**config.mk**
```make
export PLATFORM = asap7
export DESIGN_NAME = uart_tx_arbiter_flat
export DESIGN_NICKNAME = d
export VERILOG_FILES = /design/src/rtl/uart_tx_arbiter_if.sv /design/src/rtl/uart_tx_arbiter.sv /design/src/flat_wrapper.sv
export SDC_FILE = /design/constraint.sdc
export NUM_CORES = 1
export LEC_CHECK = 0
export ABC_CLOCK_PERIOD_IN_PS = 300
export BUFFER_PORTS_ARGS = -buffer_cell BUFx2_ASAP7_75t_R
export CAP_MARGIN = 20
export CORE_MARGIN = 2.5
export CORE_UTILIZATION = 55
export CORNER = BC
export DETAILED_ROUTE_END_ITERATION = 8
export PLACE_DENSITY = 0.81
export SKIP_CTS_REPAIR_TIMING = 1
export SYNTH_ARGS = -nofsm -noshare
export SYNTH_HDL_FRONTEND = slang
export SYNTH_SLANG_ARGS = --single-unit
```
**constraint.sdc**
```tcl
# times in ps, capacitances in fF
create_clock -name CLK -period 300 [get_ports CLK]
set_clock_uncertainty 10 [all_clocks]
set_input_delay 15 -clock CLK [delete_from_list [all_inputs] [get_ports CLK]]
set_output_delay 15 -clock CLK [all_outputs]
set_load 0.5 [all_outputs]
```
**src/rtl/uart_tx_arbiter_if.sv**
```systemverilog
// rtl/uart_tx_arbiter_if.sv - requester and transmitter signal bundle for uart_tx_arbiter
interface uart_tx_arbiter_if #(
   parameter int P_NUM = 4
);
   logic [P_NUM-1:0]   REQ;
   logic [8*P_NUM-1:0] DATA_IN;
   logic [P_NUM-1:0]   ACK;
   logic [2:0]         GRANT;
   logic               ARB_BUSY;
   logic               ERR;
   logic               TX_START;
   logic [7:0]         TX_DATA;
   logic               TX_BUSY;

   modport master (
      input  REQ, DATA_IN, TX_BUSY,
      output ACK, GRANT, ARB_BUSY, ERR, TX_START, TX_DATA
   );

   modport slave (
      output REQ, DATA_IN, TX_BUSY,
      input  ACK, GRANT, ARB_BUSY, ERR, TX_START, TX_DATA
   );
endinterface

```
**src/rtl/uart_tx_arbiter.sv**
```systemverilog
// rtl/uart_tx_arbiter.sv - round-robin arbiter sharing one UART transmitter among P_NUM byte requesters
module uart_tx_arbiter #(
   parameter int P_NUM     = 4,
   parameter int P_TIMEOUT = 1024,
   parameter int P_GAP     = 2
) (
   input logic               CLK,
   input logic               RESET,
   uart_tx_arbiter_if.master bus
);
   localparam int CNT_MAX = (P_TIMEOUT > P_GAP) ? P_TIMEOUT : P_GAP;
   localparam int CW      = $clog2(CNT_MAX + 1);
   localparam logic [2:0]    LAST_RST = 3'(P_NUM - 1);
   localparam logic [CW-1:0] TO_LAST  = CW'(P_TIMEOUT - 1);
   localparam logic [CW-1:0] GAP_LAST = CW'((P_GAP > 0) ? P_GAP - 1 : 0);

   typedef enum logic [2:0] {
      S_IDLE,
      S_START,
      S_WAIT_BUSY,
      S_WAIT_DONE,
      S_GAP
   } state_t;

   state_t           state_q, state_d;
   logic [CW-1:0]    cnt_q, cnt_d;
   logic [2:0]       last_q, last_d;
   logic [2:0]       grant_q, grant_d;
   logic [P_NUM-1:0] ack_q, ack_d;
   logic             tx_start_q, tx_start_d;
   logic             err_q, err_d;
   logic             arb_busy_q, arb_busy_d;
   logic [7:0]       tx_data_q, tx_data_d;

   logic             found;
   logic [2:0]       sel;
   logic [P_NUM-1:0] sel_oh;
   logic [7:0]       sel_data;

   // Two passes: first requester above the pointer, otherwise wrap to the lowest one.
   always_comb begin : pick
      found    = 1'b0;
      sel      = '0;
      sel_oh   = '0;
      sel_data = '0;
      for (int i = 0; i < P_NUM; i++) begin
         if (!found && bus.REQ[i] && (i > int'(last_q))) begin
            found     = 1'b1;
            sel       = 3'(i);
            sel_oh[i] = 1'b1;
            sel_data  = bus.DATA_IN[8*i +: 8];
         end
      end
      for (int i = 0; i < P_NUM; i++) begin
         if (!found && bus.REQ[i]) begin
            found     = 1'b1;
            sel       = 3'(i);
            sel_oh[i] = 1'b1;
            sel_data  = bus.DATA_IN[8*i +: 8];
         end
      end
   end

   always_comb begin : fsm
      state_d    = state_q;
      cnt_d      = cnt_q;
      last_d     = last_q;
      grant_d    = grant_q;
      tx_data_d  = tx_data_q;
      ack_d      = '0;
      tx_start_d = 1'b0;
      err_d      = 1'b0;
      unique case (state_q)
         S_IDLE: begin
            if (!bus.TX_BUSY && found) begin
               tx_data_d  = sel_data;
               grant_d    = sel;
               last_d     = sel;
               ack_d      = sel_oh;
               tx_start_d = 1'b1;
               state_d    = S_START;
            end
         end
         S_START: begin
            cnt_d   = '0;
            state_d = S_WAIT_BUSY;
         end
         S_WAIT_BUSY: begin
            if (bus.TX_BUSY) begin
               state_d = S_WAIT_DONE;
            end else if (cnt_q == TO_LAST) begin
               err_d   = 1'b1;
               state_d = S_IDLE;
            end else begin
               cnt_d = cnt_q + CW'(1);
            end
         end
         S_WAIT_DONE: begin
            if (!bus.TX_BUSY) begin
               cnt_d   = '0;
               state_d = (P_GAP == 0) ? S_IDLE : S_GAP;
            end
         end
         S_GAP: begin
            if (cnt_q == GAP_LAST) begin
               state_d = S_IDLE;
            end else begin
               cnt_d = cnt_q + CW'(1);
            end
         end
         default: state_d = S_IDLE;
      endcase
      arb_busy_d = (state_d != S_IDLE);
   end

   always_ff @(posedge CLK or negedge RESET) begin
      if (!RESET) begin
         state_q    <= S_IDLE;
         cnt_q      <= '0;
         last_q     <= LAST_RST;
         grant_q    <= '0;
         ack_q      <= '0;
         tx_start_q <= 1'b0;
         err_q      <= 1'b0;
         arb_busy_q <= 1'b0;
         tx_data_q  <= 8'h00;
      end else begin
         state_q    <= state_d;
         cnt_q      <= cnt_d;
         last_q     <= last_d;
         grant_q    <= grant_d;
         ack_q      <= ack_d;
         tx_start_q <= tx_start_d;
         err_q      <= err_d;
         arb_busy_q <= arb_busy_d;
         tx_data_q  <= tx_data_d;
      end
   end

   assign bus.ACK      = ack_q;
   assign bus.GRANT    = grant_q;
   assign bus.ARB_BUSY = arb_busy_q;
   assign bus.ERR      = err_q;
   assign bus.TX_START = tx_start_q;
   assign bus.TX_DATA  = tx_data_q;
endmodule
```
**src/flat_wrapper.sv**
```systemverilog
// flat-port wrapper written by rule: the top's interface ports become plain ports
module uart_tx_arbiter_flat 
#(
   parameter int P_NUM     = 4,
   parameter int P_TIMEOUT = 1024,
   parameter int P_GAP     = 2
)
  (CLK, RESET, bus_REQ, bus_DATA_IN, bus_TX_BUSY, bus_ACK, bus_GRANT, bus_ARB_BUSY, bus_ERR, bus_TX_START, bus_TX_DATA);
  uart_tx_arbiter_if #(.P_NUM(P_NUM)) bus_i ();
  input logic CLK;
  input logic RESET;
  input wire logic [$bits(bus_i.REQ)-1:0] bus_REQ;
  input wire logic [$bits(bus_i.DATA_IN)-1:0] bus_DATA_IN;
  input wire logic [$bits(bus_i.TX_BUSY)-1:0] bus_TX_BUSY;
  output wire logic [$bits(bus_i.ACK)-1:0] bus_ACK;
  output wire logic [$bits(bus_i.GRANT)-1:0] bus_GRANT;
  output wire logic [$bits(bus_i.ARB_BUSY)-1:0] bus_ARB_BUSY;
  output wire logic [$bits(bus_i.ERR)-1:0] bus_ERR;
  output wire logic [$bits(bus_i.TX_START)-1:0] bus_TX_START;
  output wire logic [$bits(bus_i.TX_DATA)-1:0] bus_TX_DATA;
  assign bus_i.REQ = bus_REQ;
  assign bus_i.DATA_IN = bus_DATA_IN;
  assign bus_i.TX_BUSY = bus_TX_BUSY;
  assign bus_ACK = bus_i.ACK;
  assign bus_GRANT = bus_i.GRANT;
  assign bus_ARB_BUSY = bus_i.ARB_BUSY;
  assign bus_ERR = bus_i.ERR;
  assign bus_TX_START = bus_i.TX_START;
  assign bus_TX_DATA = bus_i.TX_DATA;
  uart_tx_arbiter #(.P_NUM(P_NUM), .P_TIMEOUT(P_TIMEOUT), .P_GAP(P_GAP)) u_core (.CLK(CLK), .RESET(RESET), .bus(bus_i));
endmodule
```
# Yosys cells after proc, flatten, opt, wreduce, memory -nomap -nowiden
# Cells that the tools add are included.
# word_totals
word_cells	90
input_bits	39
output_inout_bits	18
reg_bits	35
# classes
n_eq_ne	10
magnitude_cmp	3
mux	45
n_addsub	1
n_reduce_logical	22
# ops
cell	n
two-way mux 8 bit	7
two-way mux 11 bit	4
one-hot mux 11 bit (4 select lines)	1
two-way mux 3 bit	11
two-way mux 1 bit	19
one-hot mux 3 bit (5 select lines)	1
adder 11 x 1 -> 11 bit (second input constant)	1
== test 11 x 1 -> 1 bit (second input constant)	1
== test 11 x 10 -> 1 bit (second input constant)	1
logical AND 1 bit	10
two-way mux 4 bit	2
!= test 2 bit (second input constant)	4
zero test 1 bit	7
== test 3 x 2 -> 1 bit (second input constant)	2
> comparator 2 x 3 -> 1 bit (first input constant)	2
AND reduction 5 bit	1
nonzero test 4 bit	1
== test 3 x 1 -> 1 bit (second input constant)	1
== test 3 bit (second input constant)	1
> comparator 1 x 3 -> 1 bit (first input constant)	1
zero test 3 bit	1
nonzero test 3 bit	1
AND reduction 2 bit	1

# Depth between registers and ports, before layout
# Gate-level depths: netlist (run 1).
# depth
ltp_word	27
depth_mapped	7
mapped_depth_nobuf	6

# Worst setup path before layout (run 1)
# Ideal clock, no wire load.
# synth_path
path_kind	register to register
startpoint	register u_core.cnt_q[0]
endpoint	register u_core.cnt_q[4]
path_buffers	0
setup_time_ps	15.7
arrival_time_ps	206.5
required_time_ps	274.3
path_slack_ps	67.8
period_less_slack_ps	232.2
path_stages_with_launch	6
cell_sequence	DFFASRHQNx1 > OR5x1 > OR4x2 > OR3x1 > OA211x2 > OAI22x1
# synth_via
elab_chain_cells	4
elab_cells_between_ends	10
cone_classes	1 x add/sub; 4 x eq/ne; 4 x mux; 1 x reduce/logical
# synth_lines
element	line	source
from (decl)	uart_tx_arbiter.sv:26	logic [CW-1:0] cnt_q, cnt_d;
from (signal assigned)	uart_tx_arbiter.sv:129	cnt_q <= cnt_d;
adder 11 x 1 -> 11 bit	uart_tx_arbiter.sv:95, uart_tx_arbiter.sv:108	
two-way mux 11 bit	uart_tx_arbiter.sv:91	end else if (cnt_q == TO_LAST) begin
two-way mux 11 bit	uart_tx_arbiter.sv:89	if (bus.TX_BUSY) begin
one-hot mux 11 bit (4 select lines)	uart_tx_arbiter.sv:73	unique case (state_q)
# Several ways; a longest one is shown, not always the timed one. The select of a mux whose other input is x is not followed.
# A chain may end at the register's enable or synchronous reset.

# Worst setup path in the final report (run 1)
# layout_path
startpoint	register u_core.cnt_q[1]
endpoint	register u_core.cnt_q[8]
# Same word-level chain as after synthesis.

==> metrics.txt, run 1 <==
# TYPE chip_impl_metric gauge
chip_impl_info{name="hold_path_class",value="in2reg"} 1
chip_impl_info{name="ys.flop_type",value="DFFASRHQNx1_ASAP7_75t_R"} 1
chip_impl_metric{name="syn_area",unit="um2"} 33.0
chip_impl_metric{name="post-route-drc-count",unit=""} 0
chip_impl_metric{name="clock_sinks",unit=""} 33
chip_impl_metric{name="clk_pin_slew_worst_paths",unit="ps"} 22
chip_impl_metric{name="p_leak",unit="uW"} 0.0225
chip_impl_metric{name="die_w",unit="um"} 12.8
chip_impl_metric{name="global_route.usage.total",unit="%"} 5.60
chip_impl_metric{name="fin_tns_setup",unit="ps"} 0
chip_impl_info{name="crit_path_start",value="u_core.cnt_q[1]"} 1
chip_impl_metric{name="port-buffer-count",unit=""} 55
chip_impl_metric{name="areaGrowthSynthToFinish",unit="%"} 21.1
chip_impl_metric{name="io_pins",unit=""} 57
chip_impl_metric{name="final.min_clock_period",unit="ps"} 256
chip_impl_info{name="commonest_non_fill_non_tap_cells_in_the_layout",value="BUFx2_ASAP7_75t_R (69), INVx1_ASAP7_75t_R (39), DFFASRHQNx1_ASAP7_75t_R (33), TIEHIx1_ASAP7_75t_R (33)"} 1
chip_impl_metric{name="cts_buffers",unit=""} 5
chip_impl_info{name="timing.rr.start",value="u_core.cnt_q[1]"} 1
chip_impl_info{name="rsz0062_at_grt",value="false"} 1
chip_impl_metric{name="slowest_delay",unit="ps"} 64
chip_impl_metric{name="global_route_wire_length_before_repair",unit="mm"} 1.19
chip_impl_metric{name="min_delay_path_depth",unit=""} 4
chip_impl_info{name="clock_tree_root",value="BUFx2_ASAP7_75t_R"} 1
chip_impl_metric{name="core-area",unit="um2"} 55.9
chip_impl_metric{name="stdcell_area",unit="um2"} 40.0
chip_impl_metric{name="vias_per_cell",unit=""} 6.98
chip_impl_metric{name="total_design_power",unit="uW"} 249
chip_impl_metric{name="dp_hpwl",unit="um"} 586
chip_impl_metric{name="maxSlewHeadroom",unit="%"} 72.8
chip_impl_metric{name="final.setup.worst_slack",unit="ps"} 43.7
chip_impl_metric{name="number_of_cells_in_the_design_after_placement",unit=""} 376
chip_impl_metric{name="synth.avg_cell_area",unit="um2"} 0.132
chip_impl_metric{name="routed_wirelength",unit="um"} 764
chip_impl_metric{name="netlist_instances",unit=""} 250
chip_impl_metric{name="timing.reg2reg.worst_path_depth",unit=""} 5
chip_impl_metric{name="rows",unit=""} 27
chip_impl_info{name="clock_tree_from_tritoncts",value="done"} 1
chip_impl_metric{name="finalNonFillerCells",unit=""} 391
chip_impl_metric{name="pre_cts_slack",unit="ps"} 52.4
chip_impl_info{name="run_status",value="finished clean"} 1
chip_impl_metric{name="achievable_clock_frequency",unit="MHz"} 3900
chip_impl_metric{name="timing.critical_path.arrival",unit="ps"} 271
chip_impl_info{name="hold_start",value="bus_TX_BUSY"} 1
chip_impl_info{name="path_cells",value="OR5x1 -> OR4x2 -> OR3x1 -> NAND2x1 -> AO211x2"} 1
chip_impl_metric{name="synth.lib_cells_used.distinct",unit=""} 33
chip_impl_info{name="ys_top_cells_by_area",value="DFFASRHQNx1_ASAP7_75t_R (38%), AO222x2_ASAP7_75t_R (7.9%), INVx1_ASAP7_75t_R (5.2%)"} 1
chip_impl_metric{name="drtAntennaViolNets",unit=""} 0
chip_impl_metric{name="report.final.setup_viol",unit=""} 0
chip_impl_metric{name="clk_latency",unit="ps"} 38
chip_impl_metric{name="grt_remaining_overflow",unit=""} 0
chip_impl_metric{name="worst-path-max-fanout",unit=""} 7
chip_impl_metric{name="ys_seq_elements",unit=""} 33
chip_impl_metric{name="report.final.slew_viol_count",unit=""} 0
chip_impl_metric{name="power_density",unit="mW/mm2"} 6230
chip_impl_info{name="yosysTopAreaCell",value="DFFASRHQNx1_ASAP7_75t_R"} 1
chip_impl_metric{name="max_slew.worst_pin.slew",unit="ps"} 87.1
chip_impl_metric{name="number_of_global_route_vias_before_repair",unit=""} 2458
chip_impl_metric{name="yosysSeqAreaShare",unit="%"} 37.9
chip_impl_metric{name="antenna_cells_inserted",unit=""} 0
chip_impl_metric{name="period_share",unit="%"} 85.4
chip_impl_metric{name="grt_start_max_net_pins",unit=""} 34
chip_impl_metric{name="max-vdd-ir-drop",unit="uV"} 1710
chip_impl_metric{name="report.final.hold_viol_count",unit=""} 0
chip_impl_metric{name="fp.dieArea",unit="um2"} 163
chip_impl_info{name="crit_path_top_delay_cell",value="DFFASRHQNx1_ASAP7_75t_R"} 1
chip_impl_metric{name="worst-endpoint-required",unit="ps"} 314
chip_impl_metric{name="num_vias",unit=""} 2729
chip_impl_metric{name="drt-pass1-iter-count",unit=""} 4
chip_impl_info{name="worst-setup-path-type",value="reg2reg"} 1
chip_impl_metric{name="fin_nets",unit=""} 376
chip_impl_metric{name="cts_max_level",unit=""} 2
chip_impl_metric{name="maxCapViolCount",unit=""} 0
chip_impl_metric{name="share_of_final_layout_standard_cells_stronger_than_drive_strength_1",unit="%"} 38.6
chip_impl_metric{name="dieHeight",unit="um"} 12.8
chip_impl_info{name="startpoint_type",value="flop"} 1
chip_impl_metric{name="ffs_w_async_s_r_synth",unit="%"} 100
chip_impl_metric{name="gpl.final_weighted_congestion",unit=""} 0.527
chip_impl_metric{name="netlist.area_leader.share",unit="%"} 37.9
chip_impl_metric{name="initial_core_util",unit="%"} 59.1
chip_impl_info{name="sort_of_element_at_the_end_of_the_critical_path",value="flop"} 1
chip_impl_metric{name="clock_tree.buffer_depth",unit=""} 2
chip_impl_metric{name="dr.first_iter.drc_count",unit=""} 108
chip_impl_metric{name="yosysWarningCount",unit=""} 1
chip_impl_metric{name="detail_route.wl_per_cell",unit="um"} 1.95
chip_impl_info{name="final_common_cell",value="BUFx2_ASAP7_75t_R"} 1
chip_impl_metric{name="detailed_place.area",unit="um2"} 38.8
[registers in the layout, summed over array words and instances, names as in the netlist]
signal               count
u_core.cnt_q            11
u_core.bus.TX_DATA       8
u_core.bus.ACK           4
u_core.state_q           3
u_core.bus.GRANT         2
u_core.last_q            2
u_core.bus.ARB_BUSY      1
u_core.bus.ERR           1
u_core.bus.TX_START      1
[area by class of cell]
cell class / count / area [um2]
repair buffers: 65 / 4.77
clock buffers: 7 / 0.612
inverters: 39 / 1.71
tie cells: 34 / 1.49
fillers: 321 / 15.9
flip-flops and latches: 33 / 12.5
multi-input cells: 159 / 17.4
well taps: 54 / 1.57
[report_power, final]
| part | leakage [uW] | internal, uW | switching [uW] |
|---|---|---|---|
| Combinational | 0.0184 | 22.1 | 24.5 |
| Clock | 0.000413 | 41.6 | 53.8 |
| Sequential | 0.00367 | 107 | 0 |
| Total | 0.0225 | 171 | 78.3 |
[critical path, delay by kind of cell, from the launching register on]
family,cells,cell delay (ps)
DFF,1,64
AOI/OAI and AO/OA,1,25
and+or+nand+nor,4,143
[final timing paths]
| check | end | slack (ps) |
|---|---|---|
| max in group asynchronous | u_core.bus.TX_DATA[5] | 219 |
| min in group asynchronous | u_core.cnt_q[0] | 5 |
| setup reg to reg | u_core.cnt_q[8] | 44 |
| hold / removal | u_core.bus.ACK[0] | 4 |
| setup / recovery | u_core.cnt_q[8] | 44 |
| hold reg to reg | u_core.bus.GRANT[1] | 29 |
[synth_stat cells (2+ instances only)]
master	count
AOI211x1_ASAP7_75t_R	2
NAND2x1_ASAP7_75t_R	12
AND3x1_ASAP7_75t_R	16
AND4x1_ASAP7_75t_R	6
OR2x2_ASAP7_75t_R	3
OAI21x1_ASAP7_75t_R	5
NOR2x1_ASAP7_75t_R	5
AOI21x1_ASAP7_75t_R	6
OAI22x1_ASAP7_75t_R	5
AND2x2_ASAP7_75t_R	15
DFFASRHQNx1_ASAP7_75t_R	33
BUFx6f_ASAP7_75t_R	2
OA211x2_ASAP7_75t_R	6
XOR2x2_ASAP7_75t_R	2
AO32x1_ASAP7_75t_R	2
AO222x2_ASAP7_75t_R	15
BUFx2_ASAP7_75t_R	15
OR3x1_ASAP7_75t_R	17
NOR3x1_ASAP7_75t_R	2
AO21x1_ASAP7_75t_R	17
OA21x2_ASAP7_75t_R	12
OR5x1_ASAP7_75t_R	3
INVx1_ASAP7_75t_R	39
[metal layers]
layer | track usage [%] | routed length [um] | up-vias
M4 | 3.24 | 114 | 41
M6 | 0 | 0 | 0
M7 | 0 | 0 | -
M5 | 2.98 | 54 | 0
M2 | 11.8 | 256 | 1445
M1 | - | - | 1033
M3 | 9.72 | 339 | 210
[through the flow]
step                utilization [%]  hold WS [ps]
finish                         71.6          3.98
global route                   71.6          3.92
CTS                            70.5         -23.2
detailed placement             69.4          19.5
global placement               69.4          19.2
floorplan                         -         -20.8
[cell families after synthesis]
group | after synthesis | synth area share, %
xor+xnor | 2 | 0.971
buf+inv | 56 | 9.36
other cells | 2 | 0.265
compound gates | 73 | 27.9
simple gates | 84 | 23.6
flops | 33 | 37.9
(Power assumes the default switching activity.)
==> inputs of run 2 (changes only) <==
- REMOVE_ABC_BUFFERS: not set -> 1
==> run 2 against run 1 <==
Against the previous run: fmax hardly changed; via count fell by 0.51%; register-to-register slack about the same; worst setup slack improved by 0.091 ps; cell area is 0.73% higher; critical path depth did not move; sequential power is essentially flat; die area stayed put; utilization rose by 0.52 points; combinational power barely moved; wire length up 0.65%.
==> metrics.txt, run 2 (same netlist as run 1, synthesis figures left out) <==
# TYPE chip_impl_metric gauge
chip_impl_metric{name="cts_max_level",unit=""} 2
chip_impl_metric{name="num_vias",unit=""} 2715
chip_impl_metric{name="number_of_global_route_vias_before_repair",unit=""} 2434
chip_impl_metric{name="vias_per_cell",unit=""} 6.93
chip_impl_metric{name="number_of_cells_in_the_design_after_placement",unit=""} 376
chip_impl_metric{name="max_slew.worst_pin.slew",unit="ps"} 86.1
chip_impl_metric{name="grt_start_max_net_pins",unit=""} 34
chip_impl_info{name="sort_of_element_at_the_end_of_the_critical_path",value="flop"} 1
chip_impl_metric{name="antenna_cells_inserted",unit=""} 0
chip_impl_metric{name="dr.first_iter.drc_count",unit=""} 93
chip_impl_metric{name="slowest_delay",unit="ps"} 64
chip_impl_metric{name="report.final.hold_viol_count",unit=""} 0
chip_impl_metric{name="p_leak",unit="uW"} 0.0228
chip_impl_info{name="clock_tree_from_tritoncts",value="done"} 1
chip_impl_metric{name="areaGrowthSynthToFinish",unit="%"} 22.0
chip_impl_info{name="clock_tree_root",value="BUFx2_ASAP7_75t_R"} 1
chip_impl_metric{name="achievable_clock_frequency",unit="MHz"} 3900
chip_impl_metric{name="fin_tns_setup",unit="ps"} 0
chip_impl_info{name="commonest_non_fill_non_tap_cells_in_the_layout",value="BUFx2_ASAP7_75t_R (69), INVx1_ASAP7_75t_R (39), DFFASRHQNx1_ASAP7_75t_R (33), TIEHIx1_ASAP7_75t_R (33)"} 1
chip_impl_metric{name="initial_core_util",unit="%"} 59.1
chip_impl_metric{name="timing.critical_path.buf_inv",unit=""} 0
chip_impl_metric{name="share_of_final_layout_standard_cells_stronger_than_drive_strength_1",unit="%"} 38.8
chip_impl_metric{name="gpl.final_weighted_congestion",unit=""} 0.532
chip_impl_info{name="final_common_cell",value="BUFx2_ASAP7_75t_R"} 1
chip_impl_metric{name="period_share",unit="%"} 85.4
chip_impl_metric{name="rows",unit=""} 27
chip_impl_info{name="startpoint_type",value="flop"} 1
chip_impl_metric{name="drt-pass1-iter-count",unit=""} 4
chip_impl_metric{name="port-buffer-count",unit=""} 55
chip_impl_metric{name="grt_remaining_overflow",unit=""} 0
chip_impl_metric{name="clk_pin_slew_worst_paths",unit="ps"} 24
chip_impl_info{name="rsz0062_at_grt",value="false"} 1
chip_impl_metric{name="fin_nets",unit=""} 376
chip_impl_metric{name="clock_tree.buffer_depth",unit=""} 2
chip_impl_metric{name="final.min_clock_period",unit="ps"} 256
chip_impl_info{name="worst-setup-path-type",value="reg2reg"} 1
chip_impl_metric{name="dieHeight",unit="um"} 12.8
chip_impl_info{name="crit_path_top_delay_cell",value="DFFASRHQNx1_ASAP7_75t_R"} 1
chip_impl_metric{name="die_w",unit="um"} 12.8
chip_impl_info{name="run_status",value="finished clean"} 1
chip_impl_info{name="registers.top_by_ff_count",value="u_core.cnt_q"} 1
chip_impl_metric{name="global_route_wire_length_before_repair",unit="mm"} 1.21
chip_impl_info{name="path_cells",value="OR5x1 -> OR4x2 -> OR3x1 -> NAND2x1 -> AO211x2"} 1
chip_impl_metric{name="finalNonFillerCells",unit=""} 392
chip_impl_metric{name="report.final.setup_viol",unit=""} 0
chip_impl_info{name="hold_path_class",value="in2reg"} 1
chip_impl_metric{name="timing.critical_path.arrival",unit="ps"} 271
chip_impl_metric{name="worst-path-max-fanout",unit=""} 7
chip_impl_metric{name="flip_flop_count_of_the_largest_register_after_layout",unit=""} 11
chip_impl_metric{name="drtAntennaViolNets",unit=""} 0
chip_impl_metric{name="core-area",unit="um2"} 55.9
chip_impl_metric{name="io_pins",unit=""} 57
chip_impl_metric{name="dp_hpwl",unit="um"} 572
chip_impl_metric{name="global_route.usage.total",unit="%"} 5.61
chip_impl_info{name="timing.critical_path.max_delay_family",value="simple AND/OR/NAND/NOR gates"} 1
chip_impl_metric{name="worst-endpoint-required",unit="ps"} 315
chip_impl_metric{name="routed_wirelength",unit="um"} 769
chip_impl_metric{name="power_density",unit="mW/mm2"} 7000
chip_impl_metric{name="cts_buffers",unit=""} 5
chip_impl_metric{name="report.final.slew_viol_count",unit=""} 0
chip_impl_metric{name="maxSlewHeadroom",unit="%"} 73.1
chip_impl_metric{name="clock_sinks",unit=""} 33
chip_impl_metric{name="post-route-drc-count",unit=""} 0
chip_impl_metric{name="detail_route.wl_per_cell",unit="um"} 1.96
chip_impl_metric{name="fp.dieArea",unit="um2"} 163
chip_impl_metric{name="maxCapViolCount",unit=""} 0
chip_impl_metric{name="max-vdd-ir-drop",unit="uV"} 2200
chip_impl_metric{name="clk_latency",unit="ps"} 38
## run 2: cell types whose count changed in the layout (fill, tap and decap cells not counted)
cell                previous run  this run
BUFx12_ASAP7_75t_R             0         2
BUFx8_ASAP7_75t_R              1         0
## run 2: cell type report
cell class / instances / area, um2
sequential: 33 / 12.5
tap: 54 / 1.57
timing repair buffer: 65 / 4.77
clock buffer: 8 / 0.904
fill: 311 / 15.6
inverter: 39 / 1.71
multi-input combinational: 159 / 17.4
tie: 34 / 1.49
## run 2: report_power, final
part | switching (uW) | total (uW) | internal (uW)
combinational | 24.5 | 46.7 | 22.1
clock | 57.1 | 129 | 71.4
sequential | 0 | 107 | 107
## run 2: per-layer routing
metal	global-route usage, %	wire (um)	vias up
M2	12.0	258	1424
M1	-	-	1034
M4	2.61	104	52
M3	9.72	329	203
M7	0	0	-
M6	0	0	0
M5	3.38	77	2
## run 2: final timing paths
check | start | slack, ps | end | depth (start not counted)
worst max-delay path | u_core.cnt_q[1] | 44 | u_core.cnt_q[8] | 5
worst min-delay path | bus_TX_BUSY | 2 | u_core.bus.ACK[0] | 4
worst max register to register | u_core.cnt_q[1] | 44 | u_core.cnt_q[8] | 5
worst min register to register | u_core.bus.GRANT[1] | 31 | u_core.bus.GRANT[1] | 1
max in group asynchronous | RESET | 220 | u_core.cnt_q[8] | 5
min in group asynchronous | RESET | 7 | u_core.bus.ACK[3] | 4
## run 2: per-stage QoR
| step | hold slack, ps | worst slack (ps) | area [um2] | power (uW) | util (%) |
|---|---|---|---|---|---|
| floorplan | -20.8 | 63.8 | 33.1 | 134 | - |
| global placement | 18.9 | 55.6 | 38.8 | 155 | 69.4 |
| detailed placement | 19.0 | 52.4 | 38.8 | 155 | 69.4 |
| CTS | -24.0 | 46.6 | 39.7 | 282 | 71.0 |
| global route | 2.06 | 39.7 | 40.3 | 291 | 72.1 |
| finish | 2.11 | 43.7 | 40.3 | 282 | 72.1 |
## run 2: worst reg2reg max path, stage delays in order (launching register included)
cell and delay [ps]:
DFFASRHQNx1_ASAP7_75t_R 64, OR5x1_ASAP7_75t_R 45, OR4x2_ASAP7_75t_R 43, OR3x1_ASAP7_75t_R 34
NAND2x1_ASAP7_75t_R 21, AO211x2_ASAP7_75t_R 25
==> inputs of run 3 (changes only) <==
--- a/config.mk
+++ b/config.mk
@@ -14,3 +14,3 @@
 export DETAILED_ROUTE_END_ITERATION = 8
-export PLACE_DENSITY = 0.81
+export PLACE_DENSITY = 0.8
 export REMOVE_ABC_BUFFERS = 1
@@ -20 +20,2 @@
 export SYNTH_SLANG_ARGS = --single-unit
+export TNS_END_PERCENT = 20
==> constraint.sdc (replaced) <==
# times in ps, capacitances in fF
create_clock -name CLK -period 300 [get_ports CLK]
set_clock_uncertainty 10 [all_clocks]
set_input_delay 30 -clock CLK [delete_from_list [all_inputs] [get_ports CLK]]
set_output_delay 30 -clock CLK [all_outputs]
set_load 0.5 [all_outputs]
==> run 3 against run 2 <==
Against the previous run: sequential power hardly changed; final cell count shrank 1.3%; largest cell class unchanged; worst setup slack improved by 3.0 ps; fmax up 1.2%; flip-flop and latch count did not move; utilization down 1.0 points; die area unchanged; first-iteration DRC count fell by 39%; global-route usage up 0.092 points; critical path depth stayed put; via count decreased by 2.6%.
==> metrics.txt, run 3 (same netlist as run 1, synthesis figures left out) <==
# TYPE chip_impl_metric gauge
chip_impl_info{name="run_status",value="finished clean"} 1
chip_impl_metric{name="grt_util_m4",unit="%"} 2.39
chip_impl_metric{name="timing.critical_path.buf_inv",unit=""} 0
chip_impl_metric{name="report.final.slew_viol_count",unit=""} 0
chip_impl_info{name="globalRoute.busiestLayer",value="M2"} 1
chip_impl_metric{name="post-route-drc-count",unit=""} 0
chip_impl_info{name="final_common_cell",value="BUFx2_ASAP7_75t_R"} 1
chip_impl_metric{name="drt-pass1-iter-count",unit=""} 3
chip_impl_metric{name="netSwitchingPower",unit="uW"} 85.5
chip_impl_info{name="commonest_non_fill_non_tap_cells_in_the_layout",value="BUFx2_ASAP7_75t_R (63), INVx1_ASAP7_75t_R (39), DFFASRHQNx1_ASAP7_75t_R (33), TIEHIx1_ASAP7_75t_R (33)"} 1
chip_impl_metric{name="flip_flop_count_of_the_largest_register_after_layout",unit=""} 11
chip_impl_metric{name="fin_nets",unit=""} 371
chip_impl_metric{name="io_pins",unit=""} 57
chip_impl_metric{name="number_of_global_route_vias_before_repair",unit=""} 2541
chip_impl_metric{name="grt_remaining_overflow",unit=""} 0
chip_impl_info{name="path_cells",value="OR5x1 -> OR4x2 -> OR3x1 -> NAND2x1 -> AO211x2"} 1
chip_impl_info{name="clock_tree_root",value="BUFx2_ASAP7_75t_R"} 1
chip_impl_metric{name="cts_max_level",unit=""} 2
chip_impl_metric{name="fin_tns_setup",unit="ps"} 0
chip_impl_metric{name="slowest_delay",unit="ps"} 64
chip_impl_info{name="hold_path_class",value="in2async"} 1
chip_impl_metric{name="grt_util_m2",unit="%"} 11.4
chip_impl_metric{name="clk_latency",unit="ps"} 39
chip_impl_metric{name="gpl.final_weighted_congestion",unit=""} 0.538
chip_impl_metric{name="p_leak",unit="uW"} 0.0224
chip_impl_metric{name="cts_buffers",unit=""} 5
chip_impl_info{name="timing.critical_path.max_delay_family",value="simple AND/OR/NAND/NOR gates"} 1
chip_impl_metric{name="grt_start_max_net_pins",unit=""} 34
chip_impl_metric{name="pre_cts_slack",unit="ps"} 51.9
chip_impl_metric{name="worst-path-max-fanout",unit=""} 7
chip_impl_metric{name="global_route_wire_length_before_repair",unit="mm"} 1.21
chip_impl_info{name="sort_of_element_at_the_end_of_the_critical_path",value="flop"} 1
chip_impl_metric{name="global_route.usage.total",unit="%"} 5.70
chip_impl_metric{name="max-vdd-ir-drop",unit="uV"} 2130
chip_impl_metric{name="report.final.setup_viol",unit=""} 0
chip_impl_metric{name="achievable_clock_frequency",unit="MHz"} 3950
chip_impl_metric{name="die_w",unit="um"} 12.8
chip_impl_metric{name="timing.critical_path.arrival",unit="ps"} 270
chip_impl_metric{name="final.min_clock_period",unit="ps"} 253
chip_impl_metric{name="worst-endpoint-required",unit="ps"} 317
chip_impl_metric{name="initial_core_util",unit="%"} 59.1
chip_impl_info{name="rsz0062_at_grt",value="false"} 1
chip_impl_metric{name="clk_pin_slew_worst_paths",unit="ps"} 24
chip_impl_info{name="reg_to_reg_critical_path_endpoint",value="u_core.cnt_q[8]"} 1
chip_impl_metric{name="fp.dieArea",unit="um2"} 163
chip_impl_metric{name="wirelength_m2",unit="um"} 240
chip_impl_metric{name="dr.first_iter.drc_count",unit=""} 57
chip_impl_metric{name="core-area",unit="um2"} 55.9
chip_impl_metric{name="m3WireLength",unit="um"} 333
chip_impl_metric{name="timing.reg2reg.worst_path_depth",unit=""} 5
chip_impl_metric{name="dp_hpwl",unit="um"} 595
chip_impl_metric{name="rows",unit=""} 27
chip_impl_metric{name="share_comb_of_total_power",unit="%"} 17.8
chip_impl_metric{name="port-buffer-count",unit=""} 55
chip_impl_info{name="clock_tree_from_tritoncts",value="done"} 1
chip_impl_metric{name="final.setup.worst_slack",unit="ps"} 46.8
chip_impl_metric{name="share_of_final_layout_standard_cells_stronger_than_drive_strength_1",unit="%"} 37.8
chip_impl_metric{name="drtAntennaViolNets",unit=""} 0
chip_impl_metric{name="detail_route.wl_per_cell",unit="um"} 1.97
chip_impl_metric{name="maxCapViolCount",unit=""} 0
chip_impl_metric{name="p_sw_share",unit="%"} 33.5
chip_impl_metric{name="m3_usage",unit="%"} 10.2
chip_impl_metric{name="maxSlewHeadroom",unit="%"} 64.4
chip_impl_metric{name="max_slew.worst_pin.slew",unit="ps"} 114
chip_impl_metric{name="final.fill_count",unit=""} 323
chip_impl_metric{name="dieHeight",unit="um"} 12.8
chip_impl_metric{name="clock_sinks",unit=""} 33
chip_impl_metric{name="routed_wirelength",unit="um"} 763
chip_impl_metric{name="clkPwrFrac",unit="%"} 40.3
chip_impl_metric{name="worst-r2r-setup-slack",unit="ps"} 47
chip_impl_metric{name="antenna_cells_inserted",unit=""} 0
chip_impl_metric{name="clock_tree.buffer_depth",unit=""} 2
chip_impl_metric{name="num_vias",unit=""} 2644
chip_impl_metric{name="power_density",unit="mW/mm2"} 6430
chip_impl_info{name="registers.top_by_ff_count",value="u_core.cnt_q"} 1
chip_impl_metric{name="areaGrowthSynthToFinish",unit="%"} 20.3
chip_impl_metric{name="vias_per_cell",unit=""} 6.83
chip_impl_metric{name="period_share",unit="%"} 84.4
chip_impl_info{name="worst-setup-path-type",value="reg2reg"} 1
chip_impl_metric{name="report.final.hold_viol_count",unit=""} 0
chip_impl_info{name="timing.rr.start",value="u_core.cnt_q[1]"} 1
chip_impl_info{name="startpoint_type",value="flop"} 1
chip_impl_metric{name="detailroute.wirelength.m4",unit="um"} 95
chip_impl_metric{name="internal_power_summed_over_all_cells",unit="uW"} 170
chip_impl_metric{name="power.share.sequential",unit="%"} 41.9
chip_impl_info{name="crit_path_top_delay_cell",value="DFFASRHQNx1_ASAP7_75t_R"} 1
[run 3: cell count changes in the layout (fill, tap and decap cells not counted)]
cell	change
BUFx2_ASAP7_75t_R	-6
BUFx8_ASAP7_75t_R	+1
INVx4_ASAP7_75t_R	+1
INVx3_ASAP7_75t_R	+1
BUFx12_ASAP7_75t_R	-2
[run 3: worst max path at each step]
stage                         start         endpoint  slack [ps]  depth (start not counted)
finish              u_core.cnt_q[1]  u_core.cnt_q[8]          47                          5
global route        u_core.cnt_q[1]  u_core.cnt_q[8]          41                          5
floorplan           u_core.cnt_q[1]  u_core.cnt_q[4]          64                          5
detailed placement  u_core.cnt_q[1]  u_core.cnt_q[8]          52                          5
global placement    u_core.cnt_q[1]  u_core.cnt_q[8]          54                          5
CTS                 u_core.cnt_q[1]  u_core.cnt_q[8]          47                          5
[run 3: power by group through the flow]
stage	sequential, uW	clock, uW	combinational [uW]
floorplan	111	0	23.7
global placement	111	0	43.9
detailed placement	111	0	44.2
CTS	107	103	44.3
global route	107	110	48.0
finish	107	103	45.4
[run 3: per-layer routing]
layer / part of all wire (%) / vias to the layer above
M1: - / 1024
M2: 31 / 1346
M3: 44 / 201
M4: 12 / 69
M5: 12 / 4
M6: 0 / 0
M7: 0 / -
[run 3: final cells by class]
type                    count  area (um2)  area share (%)
tie cells                  34        1.49            3.74
multi-input cells         159        17.4            43.7
repair buffers             60        4.40            11.1
clock inverters             2       0.160           0.404
clock buffers               6       0.539            1.36
well taps                  54        1.57            3.96
inverters                  39        1.71            4.29
flip-flops and latches     33        12.5            31.5
[run 3: worst register-to-register path, stage delays in order (launching register included)]
cell and delay, ps:
DFFASRHQNx1_ASAP7_75t_R 64, OR5x1_ASAP7_75t_R 46, OR4x2_ASAP7_75t_R 42, OR3x1_ASAP7_75t_R 34, NAND2x1_ASAP7_75t_R 21, AO211x2_ASAP7_75t_R 25
[run 3: stage by stage]
stage	util [%]	hold WS, ps	power, uW	std cells	instance area [um2]
after floorplan	-	-5.79	134	265	33.1
after global placement	69.4	29.6	155	376	38.8
after detailed placement	69.4	30.1	155	376	38.8
after CTS	70.7	-10.4	255	384	39.5
after global routing	71.1	6.11	265	387	39.7
final	71.1	3.64	255	387	39.7
